`config.mk`:
```
export PLATFORM = asap7
export DESIGN_NAME = imageproc_cmd_sequencer_flat
export DESIGN_NICKNAME = d
export VERILOG_FILES = /design/src/rtl/imageproc_pkg.sv /design/src/rtl/imageproc_cmd_sequencer_if.sv /design/src/rtl/imageproc_cmd_fifo.sv /design/src/rtl/imageproc_cmd_sequencer.sv /design/src/flat_wrapper.sv
export SDC_FILE = /design/constraint.sdc
export NUM_CORES = 1
export LEC_CHECK = 0
export BUFFER_PORTS_ARGS = -buffer_cell BUFx4_ASAP7_75t_R
export CAP_MARGIN = 20
export CORE_MARGIN = 2
export CORE_UTILIZATION = 55
export CORNER = BC
export CTS_CLUSTER_SIZE = 10
export DETAILED_ROUTE_END_ITERATION = 8
export GPL_TIMING_DRIVEN = 0
export PLACE_DENSITY = 0.76
export SLEW_MARGIN = 20
export SYNTH_ARGS = -nofsm -noshare
export SYNTH_HDL_FRONTEND = slang
export SYNTH_SLANG_ARGS = --single-unit
```
`constraint.sdc`:
```
# times in ps, capacitances in fF
create_clock -name clk -period 310 [get_ports clk]
set_clock_uncertainty 10 [all_clocks]
set_input_delay 31 -clock clk [delete_from_list [all_inputs] [get_ports clk]]
set_output_delay 31 -clock clk [all_outputs]
set_load 5 [all_outputs]
```
`src/rtl/imageproc_pkg.sv`:
```
// Shared types for the imageproc command path: sequencer state encoding and the
// command/operand pair carried through the sequencer FIFO.
package imageproc_pkg;

    localparam int unsigned CMD_W  = 4;
    localparam int unsigned DATA_W = 16;

    typedef enum logic [1:0] {
        IDLE,
        ISSUE,
        EXEC,
        DONE
    } seq_state_e;

    typedef struct packed {
        logic [CMD_W-1:0]  cmd;
        logic [DATA_W-1:0] data;
    } cmd_t;

endpackage

```
`src/rtl/imageproc_cmd_sequencer_if.sv`:
```
// Command handshake between the sequencer (master) and imageproc (slave).
interface imageproc_cmd_sequencer_if #(
    parameter int unsigned CMD_W  = imageproc_pkg::CMD_W,
    parameter int unsigned DATA_W = imageproc_pkg::DATA_W
);
    logic [CMD_W-1:0]  cmd;
    logic [DATA_W-1:0] cmd_data;
    logic              cmd_valid;
    logic              cmd_ack;
    logic              busy;
    logic              refresh;
    logic              error;

    modport master (
        output cmd, cmd_data, cmd_valid,
        input  cmd_ack, busy, refresh, error
    );

    modport slave (
        input  cmd, cmd_data, cmd_valid,
        output cmd_ack, busy, refresh, error
    );
endinterface

```
`src/rtl/imageproc_cmd_fifo.sv`:
```
// Synchronous FIFO of command entries; push while full and pop while empty are ignored.
module imageproc_cmd_fifo
    import imageproc_pkg::*;
#(
    parameter int unsigned DEPTH = 8,
    parameter type entry_t = cmd_t
) (
    input  logic                   clk,
    input  logic                   rst,
    input  logic                   push,
    input  entry_t                 wdata,
    input  logic                   pop,
    output entry_t                 rdata,
    output logic                   full,
    output logic                   empty,
    output logic [$clog2(DEPTH):0] level
);
    localparam int unsigned AW = $clog2(DEPTH);

    entry_t         mem [DEPTH];
    logic [AW-1:0]  wr_ptr;
    logic [AW-1:0]  rd_ptr;
    logic           do_push;
    logic           do_pop;

    assign full    = (level == (AW+1)'(DEPTH));
    assign empty   = (level == '0);
    assign do_push = push && !full;
    assign do_pop  = pop && !empty;
    assign rdata   = mem[rd_ptr];

    always_ff @(posedge clk) begin
        if (rst) begin
            wr_ptr <= '0;
            rd_ptr <= '0;
            level  <= '0;
        end else begin
            if (do_push) wr_ptr <= wr_ptr + AW'(1);
            if (do_pop)  rd_ptr <= rd_ptr + AW'(1);
            level <= level + (AW+1)'(do_push) - (AW+1)'(do_pop);
        end
    end

    always_ff @(posedge clk) begin
        if (!rst && do_push) mem[wr_ptr] <= wdata;
    end

endmodule

```
`src/rtl/imageproc_cmd_sequencer.sv`:
```
// Feeds buffered host commands to imageproc one at a time, with ack/busy timeouts,
// bounded retry on error, sticky status flags and completion/refresh counters.
module imageproc_cmd_sequencer #(
    parameter int unsigned CMD_W     = imageproc_pkg::CMD_W,
    parameter int unsigned DATA_W    = imageproc_pkg::DATA_W,
    parameter int unsigned DEPTH     = 8,
    parameter int unsigned TIMEOUT   = 255,
    parameter int unsigned MAX_RETRY = 2
) (
    input  logic                   clk,
    input  logic                   rst,
    input  logic                   in_valid,
    output logic                   in_ready,
    input  logic [CMD_W-1:0]       in_cmd,
    input  logic [DATA_W-1:0]      in_data,
    imageproc_cmd_sequencer_if.master proc_bus,
    input  logic                   clear,
    output logic [$clog2(DEPTH):0] fifo_level,
    output logic [15:0]            done_count,
    output logic [15:0]            refresh_count,
    output logic                   err_flag,
    output logic                   timeout_flag
);
    import imageproc_pkg::*;

    localparam int unsigned TW = $clog2(TIMEOUT + 1);
    localparam int unsigned RW = $clog2(MAX_RETRY + 2);

    typedef struct packed {
        logic [CMD_W-1:0]  cmd;
        logic [DATA_W-1:0] data;
    } entry_t;

    seq_state_e         state;
    entry_t             fifo_head;
    entry_t             fifo_in;
    logic               fifo_full;
    logic               fifo_empty;
    logic               fifo_pop;
    logic [TW-1:0]      timer;
    logic [RW-1:0]      retry_cnt;
    logic [CMD_W-1:0]   hold_cmd;
    logic [DATA_W-1:0]  hold_data;
    logic               cmd_valid_r;

    assign fifo_in  = '{cmd: in_cmd, data: in_data};
    assign fifo_pop = (state == IDLE) && !fifo_empty;
    assign in_ready = !fifo_full;

    assign proc_bus.cmd       = hold_cmd;
    assign proc_bus.cmd_data  = hold_data;
    assign proc_bus.cmd_valid = cmd_valid_r;

    imageproc_cmd_fifo #(
        .DEPTH   (DEPTH),
        .entry_t (entry_t)
    ) u_fifo (
        .clk   (clk),
        .rst   (rst),
        .push  (in_valid),
        .wdata (fifo_in),
        .pop   (fifo_pop),
        .rdata (fifo_head),
        .full  (fifo_full),
        .empty (fifo_empty),
        .level (fifo_level)
    );

    // clear is applied first so a same-cycle set/increment further down overrides it
    always_ff @(posedge clk) begin
        if (rst) begin
            state        <= IDLE;
            hold_cmd     <= '0;
            hold_data    <= '0;
            cmd_valid_r  <= 1'b0;
            timer        <= '0;
            retry_cnt    <= '0;
            done_count   <= '0;
            err_flag     <= 1'b0;
            timeout_flag <= 1'b0;
        end else begin
            if (clear) begin
                done_count   <= '0;
                err_flag     <= 1'b0;
                timeout_flag <= 1'b0;
            end
            case (state)
                IDLE: begin
                    if (!fifo_empty) begin
                        hold_cmd    <= fifo_head.cmd;
                        hold_data   <= fifo_head.data;
                        cmd_valid_r <= 1'b1;
                        retry_cnt   <= '0;
                        timer       <= '0;
                        state       <= ISSUE;
                    end
                end
                ISSUE: begin
                    if (proc_bus.cmd_ack) begin
                        cmd_valid_r <= 1'b0;
                        timer       <= '0;
                        state       <= EXEC;
                    end else if (timer == TW'(TIMEOUT - 1)) begin
                        cmd_valid_r  <= 1'b0;
                        timeout_flag <= 1'b1;
                        state        <= IDLE;
                    end else begin
                        timer <= timer + TW'(1);
                    end
                end
                EXEC: begin
                    if (proc_bus.error) begin
                        if (retry_cnt < RW'(MAX_RETRY)) begin
                            retry_cnt   <= retry_cnt + RW'(1);
                            cmd_valid_r <= 1'b1;
                            timer       <= '0;
                            state       <= ISSUE;
                        end else begin
                            err_flag <= 1'b1;
                            state    <= IDLE;
                        end
                    end else if (!proc_bus.busy) begin
                        state <= DONE;
                    end else if (timer == TW'(TIMEOUT - 1)) begin
                        timeout_flag <= 1'b1;
                        state        <= IDLE;
                    end else begin
                        timer <= timer + TW'(1);
                    end
                end
                DONE: begin
                    done_count <= clear ? 16'd1 : done_count + 16'd1;
                    state      <= IDLE;
                end
                default: state <= IDLE;
            endcase
        end
    end

    always_ff @(posedge clk) begin
        if (rst) begin
            refresh_count <= '0;
        end else if (proc_bus.refresh) begin
            refresh_count <= clear ? 16'd1 : refresh_count + 16'd1;
        end else if (clear) begin
            refresh_count <= '0;
        end
    end

endmodule

```
`src/flat_wrapper.sv`:
```
// flat-port wrapper written by rule: the top's interface ports become plain ports
module imageproc_cmd_sequencer_flat import imageproc_pkg::*;
#(
    parameter int unsigned CMD_W     = imageproc_pkg::CMD_W,
    parameter int unsigned DATA_W    = imageproc_pkg::DATA_W,
    parameter int unsigned DEPTH     = 8,
    parameter int unsigned TIMEOUT   = 255,
    parameter int unsigned MAX_RETRY = 2
)
  (clk, rst, in_valid, in_ready, in_cmd, in_data, clear, fifo_level, done_count, refresh_count, err_flag, timeout_flag, proc_bus_cmd, proc_bus_cmd_data, proc_bus_cmd_valid, proc_bus_cmd_ack, proc_bus_busy, proc_bus_refresh, proc_bus_error);
  imageproc_cmd_sequencer_if #(.CMD_W(CMD_W), .DATA_W(DATA_W)) proc_bus_i ();
  input  logic clk;
  input  logic rst;
  input  logic in_valid;
  output logic in_ready;
  input  logic [CMD_W-1:0] in_cmd;
  input  logic [DATA_W-1:0] in_data;
  input  logic clear;
  output logic [$clog2(DEPTH):0] fifo_level;
  output logic [15:0] done_count;
  output logic [15:0] refresh_count;
  output logic err_flag;
  output logic timeout_flag;
  output wire logic [$bits(proc_bus_i.cmd)-1:0] proc_bus_cmd;
  output wire logic [$bits(proc_bus_i.cmd_data)-1:0] proc_bus_cmd_data;
  output wire logic [$bits(proc_bus_i.cmd_valid)-1:0] proc_bus_cmd_valid;
  input wire logic [$bits(proc_bus_i.cmd_ack)-1:0] proc_bus_cmd_ack;
  input wire logic [$bits(proc_bus_i.busy)-1:0] proc_bus_busy;
  input wire logic [$bits(proc_bus_i.refresh)-1:0] proc_bus_refresh;
  input wire logic [$bits(proc_bus_i.error)-1:0] proc_bus_error;
  assign proc_bus_cmd = proc_bus_i.cmd;
  assign proc_bus_cmd_data = proc_bus_i.cmd_data;
  assign proc_bus_cmd_valid = proc_bus_i.cmd_valid;
  assign proc_bus_i.cmd_ack = proc_bus_cmd_ack;
  assign proc_bus_i.busy = proc_bus_busy;
  assign proc_bus_i.refresh = proc_bus_refresh;
  assign proc_bus_i.error = proc_bus_error;
  imageproc_cmd_sequencer #(.CMD_W(CMD_W), .DATA_W(DATA_W), .DEPTH(DEPTH), .TIMEOUT(TIMEOUT), .MAX_RETRY(MAX_RETRY)) u_core (.clk(clk), .rst(rst), .in_valid(in_valid), .in_ready(in_ready), .in_cmd(in_cmd), .in_data(in_data), .proc_bus(proc_bus_i), .clear(clear), .fifo_level(fifo_level), .done_count(done_count), .refresh_count(refresh_count), .err_flag(err_flag), .timeout_flag(timeout_flag));
endmodule
```
`asap7_excerpts/config.mk`:
```
# Excerpt of asap7/config.mk
# The design's config.mk overrides what is set with ?=.
export DONT_USE_CELLS          = *x1p*_ASAP7* *xp*_ASAP7*
export DONT_USE_CELLS          += SDF* ICG*
export PLACE_DENSITY ?= 0.60
export MIN_ROUTING_LAYER       ?= M2
export MIN_CLK_ROUTING_LAYER   ?= M4
export MAX_ROUTING_LAYER       ?= M7
```
`asap7_excerpts/tech.lef`:
```
# Excerpt of asap7/lef/asap7_tech_1x_201209.lef
LAYER M1
  TYPE ROUTING ;
  DIRECTION VERTICAL ;
  PITCH 0.036 ;
  WIDTH 0.018 ;
END M1
LAYER M2
  TYPE ROUTING ;
  DIRECTION HORIZONTAL ;
  WIDTH 0.018 ;
  PITCH 0.045 0.036 ;
END M2
LAYER M3
  TYPE ROUTING ;
  DIRECTION VERTICAL ;
  PITCH 0.036 ;
  WIDTH 0.018 ;
END M3
LAYER M4
  TYPE ROUTING ;
  DIRECTION HORIZONTAL ;
  PITCH 0.048 ;
  WIDTH 0.024 ;
END M4
LAYER M5
  TYPE ROUTING ;
  DIRECTION VERTICAL ;
  PITCH 0.048 ;
  WIDTH 0.024 ;
END M5
LAYER M6
  TYPE ROUTING ;
  DIRECTION HORIZONTAL ;
  PITCH 0.064 ;
  WIDTH 0.032 ;
END M6
LAYER M7
  TYPE ROUTING ;
  DIRECTION VERTICAL ;
  PITCH 0.064 ;
  WIDTH 0.032 ;
  TYPE ROUTING ;
  DIRECTION VERTICAL ;
END M7
# Excerpt of asap7/lef/asap7sc7p5t_28_R_1x_220121a.lef
SITE asap7sc7p5t
  CLASS CORE ;
  SIZE 0.054 BY 0.270 ;
END asap7sc7p5t
```
`asap7_excerpts/setRC.tcl`:
```
# Excerpt of asap7/setRC.tcl
# kohm/um and fF/um, for estimates until the routed wires are extracted.
set_layer_rc -layer M2 -resistance 4.62311E-02 -capacitance 1.84542E-01
set_layer_rc -layer M3 -resistance 3.63251E-02 -capacitance 1.53955E-01
set_layer_rc -layer M4 -resistance 2.03083E-02 -capacitance 1.89434E-01
set_layer_rc -layer M5 -resistance 1.93005E-02 -capacitance 1.71593E-01
set_layer_rc -layer M6 -resistance 1.18619E-02 -capacitance 1.76146E-01
set_layer_rc -layer M7 -resistance 1.25311E-02 -capacitance 1.47030E-01
set_wire_rc -signal -resistance 3.23151E-02 -capacitance 1.73323E-01
set_wire_rc -clock -resistance 5.13971E-02 -capacitance 1.44549E-01
```
`asap7_excerpts/cells.lib`:
```
/* Excerpt of the cell library that the flow read, with its values unchanged. Cells: for some kinds
   of gate, the type with the most instances after synthesis (run 1). It also covers part of the
   worst setup path after synthesis (run 1). Delay tables are given for some arcs of that path, cut
   to the rows and columns near its slews and loads. Where several tables fit an arc's edges, the
   slowest sets its delay; tables that set no delay on this path are left out. All files have the
   units and conditions of the first. Other cells, attributes and tables are omitted. */
/* asap7/lib/NLDM/asap7sc7p5t_AO_RVT_FF_nldm_211120.lib.gz */
library (asap7sc7p5t_AO_RVT_FF_nldm_211120) {
  delay_model : table_lookup;
  capacitive_load_unit (1,ff);
  leakage_power_unit : "1pW";
  time_unit : "1ps";
  voltage_unit : "1V";
  nom_temperature : 0;
  nom_voltage : 0.77;
  operating_conditions (PVT_0P77V_0C) {
    process : 1;
    temperature : 0;
    voltage : 0.77;
  }
  cell (AO21x1_ASAP7_75t_R) {
    area : 0.08748;
    leakage_power () {
      value : 82.0151;
    }
    pin (Y) {
      direction : output;
      function : "(A1 * A2) + (B)";
    }
    pin (A1) {
      direction : input;
      capacitance : 0.620008;
    }
    pin (A2) {
      direction : input;
      capacitance : 0.634173;
    }
    pin (B) {
      direction : input;
      capacitance : 0.634463;
    }
  }
}
/* asap7/lib/NLDM/asap7sc7p5t_INVBUF_RVT_FF_nldm_220122.lib.gz */
library (asap7sc7p5t_INVBUF_RVT_FF_nldm_211120) {
  lu_table_template (delay_template_7x7_x1) {
    variable_1 : input_net_transition;
    variable_2 : total_output_net_capacitance;
  }
  cell (BUFx2_ASAP7_75t_R) {
    area : 0.0729;
    pin (Y) {
      direction : output;
      function : "A";
      timing () {
        related_pin : "A";
        timing_sense : positive_unate;
        timing_type : combinational;
        cell_rise (delay_template_7x7_x1) {
          index_1 ("5, 10, 20, 40, 80");
          index_2 ("2.88, 5.76, 11.52");
          values ( \
            "15.1458, 19.2469, 27.0069", \
            "16.6819, 20.7855, 28.5441", \
            "19.4002, 23.4934, 31.2509", \
            "23.184, 27.2907, 35.1222", \
            "28.1015, 32.3042, 40.0777" \
          );
        }
      }
    }
    pin (A) {
      direction : input;
      capacitance : 0.577042;
    }
  }
  cell (INVx1_ASAP7_75t_R) {
    area : 0.04374;
    leakage_power () {
      value : 32.6162;
    }
    pin (Y) {
      direction : output;
      function : "!A";
    }
    pin (A) {
      direction : input;
      capacitance : 0.683716;
    }
  }
}
/* asap7/lib/NLDM/asap7sc7p5t_OA_RVT_FF_nldm_211120.lib.gz */
library (asap7sc7p5t_OA_RVT_FF_nldm_211120) {
  cell (OA21x2_ASAP7_75t_R) {
    area : 0.10206;
    leakage_power () {
      value : 118.393;
    }
    pin (Y) {
      direction : output;
      function : "(A1 * B) + (A2 * B)";
    }
    pin (A1) {
      direction : input;
      capacitance : 0.618357;
    }
    pin (A2) {
      direction : input;
      capacitance : 0.64849;
    }
    pin (B) {
      direction : input;
      capacitance : 0.636321;
    }
  }
}
/* asap7/lib/NLDM/asap7sc7p5t_SIMPLE_RVT_FF_nldm_211120.lib.gz */
library (asap7sc7p5t_SIMPLE_RVT_FF_nldm_250407) {
  lu_table_template (delay_template_7x7) {
    variable_1 : input_net_transition;
    variable_2 : total_output_net_capacitance;
  }
  cell (AND3x1_ASAP7_75t_R) {
    area : 0.08748;
    pin (Y) {
      direction : output;
      function : "(A * B * C)";
      timing () {
        related_pin : "A";
        timing_sense : positive_unate;
        timing_type : combinational;
        cell_rise (delay_template_7x7) {
          index_1 ("20, 40");
          index_2 ("0.72, 1.44, 2.88");
          values ( \
            "19.8466, 22.4517, 26.9087", \
            "23.2598, 25.891, 30.4629" \
          );
        }
      }
    }
    pin (A) {
      direction : input;
      capacitance : 0.653322;
    }
    pin (B) {
      direction : input;
      capacitance : 0.612447;
    }
    pin (C) {
      direction : input;
      capacitance : 0.645417;
    }
  }
  cell (FAx1_ASAP7_75t_R) {
    area : 0.20412;
    pin (CON) {
      direction : output;
      function : "(!A * !B) + (!A * !CI) + (!B * !CI)";
      timing () {
        related_pin : "B";
        timing_sense : negative_unate;
        timing_type : combinational;
        when : "(!A * CI)";
        cell_rise (delay_template_7x7) {
          index_1 ("5, 10, 20");
          index_2 ("0.72, 1.44");
          values ( \
            "14.9759, 18.8182", \
            "16.3148, 20.2073", \
            "19.2649, 23.1567" \
          );
        }
      }
    }
    pin (SN) {
      direction : output;
      function : "(A * B * !CI) + (A * !B * CI) + (!A * B * CI) + (!A * !B * !CI)";
    }
    pin (A) {
      direction : input;
      capacitance : 2.04328;
    }
    pin (B) {
      direction : input;
      capacitance : 2.24198;
    }
    pin (CI) {
      direction : input;
      capacitance : 1.65129;
    }
  }
  cell (NAND2x1_ASAP7_75t_R) {
    area : 0.08748;
    cell_leakage_power : 73.0228;
    leakage_power () {
      value : 73.0228;
    }
    pin (Y) {
      direction : output;
      function : "(!A) + (!B)";
    }
    pin (A) {
      direction : input;
      capacitance : 1.07898;
    }
    pin (B) {
      direction : input;
      capacitance : 1.08055;
    }
  }
  cell (NOR2x1_ASAP7_75t_R) {
    area : 0.08748;
    pin (Y) {
      direction : output;
      function : "(!A * !B)";
      timing () {
        related_pin : "A";
        timing_sense : negative_unate;
        timing_type : combinational;
        cell_fall (delay_template_7x7) {
          index_1 ("20, 40, 80");
          index_2 ("0.72, 1.44, 2.88");
          values ( \
            "10.7685, 13.0528, 16.8839", \
            "13.8616, 16.8677, 21.8466", \
            "18.0619, 21.9238, 28.4973" \
          );
        }
      }
    }
    pin (A) {
      direction : input;
      capacitance : 1.08944;
    }
    pin (B) {
      direction : input;
      capacitance : 1.10419;
    }
  }
  cell (XNOR2x2_ASAP7_75t_R) {
    area : 0.16038;
    pin (Y) {
      direction : output;
      function : "(A * B) + (!A * !B)";
      timing () {
        related_pin : "B";
        timing_sense : non_unate;
        timing_type : combinational;
        cell_rise (delay_template_7x7) {
          index_1 ("5, 10");
          index_2 ("1.44, 2.88");
          values ( \
            "20.2804, 22.5535", \
            "21.748, 24.0141" \
          );
        }
      }
    }
    pin (A) {
      direction : input;
      capacitance : 1.08224;
    }
    pin (B) {
      direction : input;
      capacitance : 1.01434;
    }
  }
}
/* asap7/lib/NLDM/asap7sc7p5t_SEQ_RVT_FF_nldm_220123.lib */
library (asap7sc7p5t_SEQ_RVT_FF_nldm_220123) {
  lu_table_template (delay_template_7x7) {
    variable_1 : input_net_transition;
    variable_2 : total_output_net_capacitance;
  }
  cell (DFFHQNx1_ASAP7_75t_R) {
    area : 0.2916;
    leakage_power () {
      value : 150.698;
    }
    pin (QN) {
      direction : output;
      function : "IQN";
      timing () {
        related_pin : "CLK";
        timing_sense : non_unate;
        timing_type : rising_edge;
        cell_rise (delay_template_7x7) {
          index_1 ("5, 10");
          index_2 ("2.88, 5.76, 11.52");
          values ( \
            "42.5329, 51.6495, 67.6078", \
            "44.0722, 53.2093, 69.1807" \
          );
        }
      }
    }
    pin (CLK) {
      direction : input;
      capacitance : 0.52201;
    }
    pin (D) {
      direction : input;
      capacitance : 0.62135;
    }
    ff (IQN,IQNN) {
      clocked_on : "CLK";
      next_state : "!D";
    }
  }
}
```
# The excerpt's cells in the synthesized netlist (run 1)
[synth_cell_usage]
columns = ["cell", "count", "total_area_um2"]
rows = [
  ["DFFHQNx1", 237, 69.109],
  ["NAND2x1", 205, 17.933],
  ["INVx1", 157, 6.867],
  ["OA21x2", 108, 11.022],
  ["AO21x1", 88, 7.698],
  ["BUFx2", 78, 5.686],
  ["NOR2x1", 73, 6.386],
  ["AND3x1", 54, 4.724],
  ["XNOR2x2", 14, 2.245],
  ["FAx1", 1, 0.204],
  ["other types (17)", 214, 23.168],
  ["all cells", 1229, 155.044],
]

# Worst setup path after synthesis (run 1), arc by arc
# Ideal clock, no wire load.
[synth_path_start]
path_kind = "flip-flop to flip-flop"
launch_clock_arrival_ps = 0.0
[synth_path_arcs]
columns = ["cell", "pins", "edge_in_out", "in_slew_ps", "load_cap_fF", "arc_delay_ps"]
rows = [
  ["DFFHQNx1", "CLK to QN", "rise to rise", 0.0, 3.96, 44.4],
  ["AND3x1", "A to Y", "rise to rise", 31.9, 2.34, 27.3],
  ["AO21x1", "A2 to Y", "rise to rise", 18.8, 0.58, 15.2],
  ["BUFx2", "A to Y", "rise to rise", 7.5, 6.99, 21.7],
  ["BUFx2", "A to Y", "rise to rise", 23.6, 7.26, 26.2],
  ["NOR2x1", "A to Y", "rise to fall", 24.6, 2.24, 16.2],
  ["FAx1", "B to CON", "fall to rise", 18.9, 1.01, 20.5],
  ["XNOR2x2", "B to Y", "rise to fall", 32.8, 0.92, 28.4],
  ["XNOR2x2", "B to Y", "fall to rise", 7.6, 0.58, 19.7],
  ["AND2x2", "B to Y", "rise to rise", 7.2, 0.62, 13.8],
]
[synth_path_end]
t_arrival_ps = 233.5
required_time_ps = 285.0
slack_ps = 51.5

==> results of run 1 <==
## metal layers
layer	vias up	routed length (um)	track usage, %
M1	4467	-	-
M2	5971	1310	21.4
M3	547	1470	17.0
M4	80	336	1.83
M5	4	73	1.69
M6	0	0	0
M7	-	0	0
## worst paths after layout
| kind | cells past startpoint | endpoint | slack, ps | startpoint |
|---|---|---|---|---|
| setup / recovery | 10 | u_core.u_fifo.level[2] | 40 | u_core.state[0] |
| hold / removal | 4 | u_core.u_fifo.mem[0][9] | 4 | in_data[9] |
| setup reg to reg | 10 | u_core.u_fifo.level[2] | 40 | u_core.state[0] |
| hold reg to reg | 2 | u_core.timeout_flag | 34 | u_core.timeout_flag |
## cell usage in the layout, fill, tap and decap left out, drive strengths merged
| cell type | n |
|---|---|
| NAND2 | 205 |
| OA33 | 1 |
| INV | 157 |
| OAI21 | 17 |
| OR4 | 32 |
| FA | 1 |
| XNOR2 | 14 |
| AND4 | 5 |
| AO32 | 2 |
| AND2 | 19 |
| AOI21 | 3 |
| DFFHQN | 237 |
| OA211 | 85 |
| BUF | 300 |
| NAND3 | 2 |
| XOR2 | 1 |
| OR2 | 10 |
| NOR2 | 73 |
| AND5 | 3 |
| AOI211 | 1 |
| OR3 | 19 |
| OR5 | 11 |
| AO21 | 88 |
| AND3 | 55 |
| OA21 | 108 |
## synthesized netlist by cell type, types with 2 or more instances
master	instances
DFFHQNx1	237
AND5x1	3
OAI21x1	17
AND4x1	5
NAND2x1	205
INVx1	157
BUFx2	78
OR2x2	10
OA21x2	108
OA211x2	85
OR3x1	19
AO32x1	2
NOR2x1	73
NAND3x1	2
OR5x1	11
AND3x1	54
AND2x2	19
XNOR2x2	14
AOI21x1	3
BUFx3	2
OR4x1	32
AO21x1	88
## registers in the layout, indices dropped and copies added, names as in the netlist
register	flops
u_core.state	2
u_core.proc_bus.cmd_data	16
u_core.retry_cnt	2
u_core.u_fifo.level	4
u_core.err_flag	1
u_core.done_count	16
u_core.u_fifo.rd_ptr	3
u_core.refresh_count	16
u_core.timeout_flag	1
u_core.proc_bus.cmd_valid	1
u_core.proc_bus.cmd	4
u_core.u_fifo.wr_ptr	3
u_core.u_fifo.mem	160
u_core.timer	8
## worst max-delay path, stage by stage (launching register included)
cell	delay [ps]
DFFHQNx1	39
BUFx3	23
NAND2x1	19
AO21x1	15
BUFx2	23
BUFx2	29
NOR2x1	18
FAx1	22
XNOR2x2	28
XNOR2x2	20
AND2x2	14
## metrics by stage
step           util, %  setup WS [ps]  instance area, um2  power (mW)
2_1_floorplan        -           51.5                 155        2.77
3_3_place_gp      60.9           39.5                 167        3.02
3_5_place_dp      60.9           38.0                 167        3.03
4_1_cts           65.4           42.0                 180        3.90
5_1_grt           65.5           32.4                 180        4.01
6_report          65.5           40.5                 180        3.90
## cell type report
type,count,area share (%)
plain buffers,80,3.25
clock buffers,39,3.21
inverters,157,3.81
multi-input cells,755,40.6
flip-flops and latches,237,38.4
well taps,122,1.98
repair buffers,181,8.73
## kinds of logic (layout without fill, tap and decap cells)
group	Yosys count	after routing	synth area share (%)
compound gates	305	305	20.3
xor+xnor	15	15	1.55
fa+ha+maj	1	1	0.132
buf+inv	237	457	8.21
flops	237	237	44.6
simple gates	434	434	25.2
## power by group
part | internal [mW] | switching (mW) | total, mW
Sequential | 1.53 | 0.144 | 1.68
Combinational | 0.684 | 0.683 | 1.37
Clock | 0.465 | 0.392 | 0.857
Total | 2.68 | 1.22 | 3.90
==> impl_metrics.ini, run 1 <==
[detailed_routing]
detail_route.wl_per_cell_um = 2.03
drt-total-wl_mm = 3.20
dr.pass1.iters = 4
drc = 0
num_vias = 11100
drt_iter0_drc = 231
ant_nets = 0
avgViaCountPerCell = 7.05

[floorplan]
die-area_um2 = 432
die_h_um = 20.8
ios = 88
rows = 61
core_region_area_um2 = 275
fp.dieW_um = 20.8
initial_core_util_pct = 56.4

[sta]
slew_headroom_pct = 84.4
fin_tns_setup_ps = 0
rsz0062_at_grt = false
setup_viol = 0
clock.fmax_mhz = 3710
holdWs_ps = 4.07
finalCritPeriodShare_pct = 86.9
tightest_slew_ps = 49.8
maxSlewViolCount = 0
timing.final.hold_violations = 0
period_minus_slack_ps = 270

[synthesis]
async_flop_share_pct = 0
synth_nets = 1258
synth_area_per_cell_um2 = 0.126
synthCells = 1229
ys_top_cells_by_area = DFFHQNx1 (45%), NAND2x1 (12%), OA21x2 (7.1%)
yosysSeqAreaShare_pct = 44.6
yosysTopAreaCell = DFFHQNx1
ys_seq_elements = 237
ys.flop_type = DFFHQNx1
yosys_warnings = 1
syn_area_um2 = 155
ys_types = 27
synth_top_area_share_pct = 44.6

[status]
status = finished clean

[placed_design]
gp_congestion = 0.576
port_buffers = 87
post-dp-hpwl_mm = 2.34
place_inst = 1438

[clocking]
ctsLongestPathBuffers = 3
cts_setup_buffers = 0
h-tree-depth = 1
cts_resized = 0
clock-sinks = 237
cts_tree = done
hold_buffers = 88
numCtsBuffers = 28
clock_latency_ps = 76
path_clk_slew_ps = 12
cts_root_buf = BUFx4

[worst_setup_path]
critical_path_class = flip-flop to flip-flop
critPathRequiredTime_ps = 367
worst_setup_path_end_kind = flip-flop
cp_max_fo = 10
critical_path_arrival_ps = 326
worstSetupStartpointType = flip-flop

[power]
ir_drop_uv = 13500
cellLeakagePower_nw = 122
powerDensity_nw_per_um2 = 21700

[layout]
multi_input_area_um2 = 73.2
fin_cells = 1571
seq_area_um2 = 69.1
nNetsFinal = 1469
area_growth_pct = 16.2
num-fill-cells = 1438
layout-drive-gt1-share_pct = 37.2
num_antenna_cells = 0

[global_routing]
track_usage_pct = 8.62
grt_pass1_wl_mm = 4.98
grt_pass1_vias = 9822
grt_max_degree = 14
overflow = 0

[hold_path]
hold_path_class = primary input to flip-flop

[run]
maxCapViolCount = 0
Power figures use the tool's default switching activity.
==> run 2, diff against run 1 <==
Settings changed: CELL_PAD_IN_SITES_DETAIL_PLACEMENT from default to 0, CELL_PAD_IN_SITES_GLOBAL_PLACEMENT from default to 1, CORE_UTILIZATION 55 to 48, PLACE_DENSITY 0.76 to default, PLACE_DENSITY_LB_ADDON from default to 0.1.
Clock period 310 ps to 285 ps, I/O delays scaled along.
==> run 2 against run 1 <==
Cell area increased by 0.69%. Non-clock buffer count increased by 7. Largest power group unchanged. Global-route usage decreased by 0.54 points. Hold slack got worse by 0.52 ps. Critical path depth decreased by 1. Fmax decreased by 0.40%.
==> impl_metrics.ini, run 2 (synthesis results as in run 1) <==
[sta]
rsz0062_at_grt = false
setup_viol = 0
holdWs_ps = 3.55
clock.fmax_mhz = 3700
maxSlewViolCount = 0
setup_slack_ps = 14.4
finalCritPeriodShare_pct = 94.9
fin_tns_setup_ps = 0
period_minus_slack_ps = 271
timing.final.hold_violations = 0
slew_headroom_pct = 83.9
tightest_slew_ps = 51.5

[detailed_routing]
drt_iter0_drc = 172
ant_nets = 0
avgViaCountPerCell = 6.90
detail_route.wl_per_cell_um = 2.08
dr.pass1.iters = 4
drt-total-wl_mm = 3.30
num_vias = 11000
drc = 0

[floorplan]
die-area_um2 = 483
core_region_area_um2 = 314
fp.dieW_um = 22.0
rows = 65
die_h_um = 22.0
initial_core_util_pct = 49.4
ios = 88

[placed_design]
place_area_um2 = 168
post-dp-hpwl_mm = 2.42
gp_congestion = 0.568
dp_slack_ps = 12.3
port_buffers = 87

[global_routing]
m4_usage_pct = 1.86
grt_pass1_vias = 9854
overflow = 0
use_m3_pct = 15.5
grt_use_m2_pct = 20.4
grt_max_degree = 15
grt_pass1_wl_mm = 5.16
track_usage_pct = 8.08
grt_busiest_layer = M2

[power]
p_clk_share_pct = 22.3
p_seq_share_pct = 42.7
cellLeakagePower_nw = 123
powerDensity_nw_per_um2 = 23500
internal-power_mw = 2.92
p_sw_share_pct = 31.5
netSwitchingPower_mw = 1.34
pwr-share-comb_pct = 35.0
ir_drop_uv = 5950

[layout]
layout-drive-gt1-share_pct = 37.7
post-route-util_pct = 57.8
num_antenna_cells = 0
largest_reg_flops = 160
mostFrequentLayoutCell = DFFHQNx1
area_growth_pct = 17.0
final_cell_mix = DFFHQNx1 (237), NAND2x1 (205), BUFx2 (190)
largest-register = u_core.u_fifo.mem
nNetsFinal = 1477
final_area_um2 = 181

[clocking]
cts_tree = done
clock-sinks = 237
cts_setup_buffers = 0
h-tree-depth = 1
clock_latency_ps = 74
cts_root_buf = BUFx4
cts_resized = 0
path_clk_slew_ps = 12
numCtsBuffers = 29
ctsLongestPathBuffers = 3

[worst_setup_path]
slowest_stage = DFFHQNx1
slowest_delay_ps = 50
cp_max_fo = 10
worst_setup_path_end_kind = flip-flop
critPathRequiredTime_ps = 341
critical_path_class = flip-flop to flip-flop
worstSetupStartpointType = flip-flop
critical_path_arrival_ps = 327
crit_chain = AND3x1 -> AO21x1 -> BUFx2 -> BUFx2 -> NOR2x1 -> FAx1 -> XNOR2x2 -> XNOR2x2 -> AND2x2

[run]
maxCapViolCount = 0

[status]
status = finished clean

[hold_path]
hold_path_class = primary input to flip-flop
## run 2: cell types whose count changed in the layout (fill, tap and decap cells not counted)
cell          delta
BUFx12           -1
BUFx4f           +1
INVx3            +1
BUFx2           +10
CKINVDCx5p33     +1
## run 2: per-stage QoR
stage	instances	total power [mW]
finish	1591	4.27
global route	1591	4.40
CTS	1591	4.28
detailed placement	1446	3.30
global placement	1446	3.30
floorplan	1229	3.01
## run 2: worst max-delay path, delay by kind of cell (launching register included)
kind	cells	cell delay [ps]
XOR/XNOR	2	48
AND/OR/NAND/NOR	3	61
flip-flops	1	50
adder cells (fa/ha/maj)	1	21
AO/OA/AOI/OAI	1	17
buffers and inverters	2	53
## run 2: final timing paths
| kind | slack [ps] | from | cells after the start | endpoint |
|---|---|---|---|---|
| max | 14 | u_core.u_fifo.level[0] | 9 | u_core.u_fifo.level[2] |
| min | 4 | in_valid | 5 | u_core.u_fifo.wr_ptr[0] |
| max reg2reg | 14 | u_core.u_fifo.level[0] | 9 | u_core.u_fifo.level[2] |
| min reg2reg | 34 | u_core.timeout_flag | 2 | u_core.timeout_flag |
## run 2: what timing repair did
item	in CTS	in global routing
hold buffers	101	0
hold endpoints to repair	173	0
setup endpoints to repair	0	0
## run 2: layout make-up
cell class | instances | area [um2]
flip-flops and latches | 237 | 69.1
clock inverters | 2 | 0.394
clock buffers | 42 | 5.89
plain buffers | 80 | 5.86
repair buffers | 188 | 16.2
fillers | 1737 | 132
multi-input cells | 755 | 73.2
well taps | 130 | 3.79
inverters | 157 | 6.87
## run 2: power groups by stage
stage	Combinational, mW	Sequential, mW	Clock (mW)
final	1.49	1.82	0.953
after global routing	1.56	1.83	1.00
after CTS	1.49	1.82	0.963
after detailed placement	1.44	1.86	0
after global placement	1.44	1.86	0
after floorplan	1.16	1.85	0
## run 2: routing by layer
layer | vias to the layer above | wire length [um]
M4 | 79 | 268
M1 | 4487 | -
M6 | 0 | 0
M7 | - | 0
M2 | 5947 | 1470
M5 | 0 | 71
M3 | 460 | 1490
==> run 3, diff against run 2 <==
Settings changed: CELL_PAD_IN_SITES_DETAIL_PLACEMENT 0 to default, CELL_PAD_IN_SITES_GLOBAL_PLACEMENT 1 to default, CORE_UTILIZATION 48 to 55, PLACE_DENSITY from default to 0.76, PLACE_DENSITY_LB_ADDON 0.1 to default.
==> run 3 against run 2 <==
Combinational power about the same. Wire length decreased by 3.8%. Clock-buffer cell count decreased by 3. Global-route usage increased by 0.55 points. Via count increased by 0.62%. Utilization increased by 7.9 points. Total power decreased by 0.51%. Fmax increased by 0.55%. Sequential power about the same. Clock power decreased by 2.2%. Non-clock buffer count decreased by 1. Largest cell class unchanged. Largest power group unchanged.
==> impl_metrics.ini, run 3 (synthesis results as in run 1) <==
[hold_path]
min_path_cells = 5
worst_hold_path.endpoint = u_core.refresh_count[1]
hp-start = proc_bus_refresh
hold_path_class = primary input to flip-flop

[layout]
area_growth_pct = 16.5
final_cell_mix = DFFHQNx1 (237), NAND2x1 (205), BUFx2 (186)
nNetsFinal = 1475
post-route-util_pct = 65.7
largest_reg_flops = 160
largest-register = u_core.u_fifo.mem
mostFrequentLayoutCell = DFFHQNx1
layout-drive-gt1-share_pct = 37.5
num_antenna_cells = 0
final_area_um2 = 181

[worst_setup_path]
slowest_delay_ps = 40
timing.rr.end = u_core.u_fifo.level[2]
critical_path_class = flip-flop to flip-flop
reg2reg_depth = 10
crit_chain = BUFx3 -> NAND2x1 -> AO21x1 -> BUFx2 -> BUFx2 -> NOR2x1 -> FAx1 -> XNOR2x2 -> XNOR2x2 -> AND2x2
cp_max_fo = 10
r2r-start = u_core.state[0]
slowest_stage = DFFHQNx1
cpLargestDelayFamily = buffers and inverters
critical_path_arrival_ps = 326
worst-path-buf-inv = 3
critPathRequiredTime_ps = 342
worstSetupStartpointType = flip-flop
r2r_slack_ps = 16
worst_setup_path_end_kind = flip-flop

[clocking]
numCtsBuffers = 28
path_clk_slew_ps = 12
cts_tree = done
ctsLongestPathBuffers = 3
cts_root_buf = BUFx4
clock-sinks = 237
clock_latency_ps = 76
h-tree-depth = 1

[sta]
tightest_slew_ps = 49.4
rsz0062_at_grt = false
slew_headroom_pct = 84.6
period_minus_slack_ps = 269
finalCritPeriodShare_pct = 94.4
holdWs_ps = 4.77
maxSlewViolCount = 0
setup_viol = 0
timing.final.hold_violations = 0
fin_tns_setup_ps = 0
clock.fmax_mhz = 3720

[power]
ir_drop_uv = 14700
pwr-share-comb_pct = 35.1
powerDensity_nw_per_um2 = 23500
p_total_mw = 4.24
p_seq_share_pct = 42.9
netSwitchingPower_mw = 1.33
p_clk_share_pct = 22.0
cellLeakagePower_nw = 122
internal-power_mw = 2.92
p_sw_share_pct = 31.2

[detailed_routing]
num_vias = 11000
drt_iter0_drc = 236
ant_nets = 0
detail_route.wl_per_cell_um = 2.01
drt-total-wl_mm = 3.18
dr.pass1.iters = 4
drc = 0
avgViaCountPerCell = 7.00

[floorplan]
initial_core_util_pct = 56.4
fp.dieW_um = 20.8
die-area_um2 = 432
die_h_um = 20.8
core_region_area_um2 = 275
rows = 61
ios = 88

[placed_design]
port_buffers = 87
gp_congestion = 0.576
place_area_um2 = 167
post-dp-hpwl_mm = 2.34

[global_routing]
grt_pass1_wl_mm = 4.99
overflow = 0
track_usage_pct = 8.63
grt_pass1_vias = 9888
grt_max_degree = 14

[status]
status = finished clean

[run]
maxCapViolCount = 0
-- run 3: cell types whose count changed in the layout (fill, tap and decap cells not counted) --
cell | previous run | this run
BUFx2 | 190 | 186
INVx3 | 1 | 0
BUFx4f | 2 | 1
BUFx12 | 0 | 1
CKINVDCx5p33 | 1 | 0
-- run 3: worst min-delay path, stage by stage --
cell and delay (ps):
BUFx2 11, BUFx4 17, BUFx2 16, AO21x1 15, AND3x1 12
-- run 3: what timing repair did --
action | in CTS | in global routing
setup buffers | 0 | 0
hold buffers | 100 | 0
gates resized for setup | 0 | 0
setup endpoints to repair | 0 | 0
endpoints found under the hold margin | 173 | 0
-- run 3: cell type report --
class / count / area [um2]
fillers: 1441 / 94.3
multi-input cells: 755 / 73.2
flip-flops and latches: 237 / 69.1
repair buffers: 187 / 16.2
inverters: 157 / 6.87
plain buffers: 80 / 5.86
clock buffers: 39 / 5.79
well taps: 122 / 3.56
-- run 3: worst max-delay path by stage --
stage	from	end	slack, ps	depth (start not counted)
4_1_cts	u_core.state[0]	u_core.u_fifo.level[2]	17	10
3_3_place_gp	u_core.state[0]	u_core.u_fifo.level[2]	15	10
5_1_grt	u_core.u_fifo.level[0]	u_core.u_fifo.level[2]	7	9
3_5_place_dp	u_core.state[0]	u_core.u_fifo.level[2]	13	10
2_1_floorplan	u_core.u_fifo.level[0]	u_core.u_fifo.level[2]	26	9
6_report	u_core.state[0]	u_core.u_fifo.level[2]	16	10
-- run 3: power by group through the flow --
stage          Clock [mW]  Combinational, mW  Sequential, mW
4_1_cts             0.937               1.49            1.82
5_1_grt             0.975               1.55            1.83
2_1_floorplan           0               1.16            1.85
3_5_place_dp            0               1.44            1.86
3_3_place_gp            0               1.43            1.86
6_report            0.932               1.49            1.82
-- run 3: routing by layer --
metal,GRT usage (%),vias to the layer above,wire [um]
M1,-,4479,-
M2,21.4,5937,1310
M3,17.0,540,1450
M4,1.88,83,330
M5,1.73,2,79
M6,0,0,0
M7,0,-,0
-- run 3: metrics by stage --
stage,instances,worst slack [ps]
2_1_floorplan,1229,26.5
3_3_place_gp,1438,14.5
3_5_place_dp,1438,13.0
4_1_cts,1577,17.0
5_1_grt,1577,7.38
6_report,1577,15.9
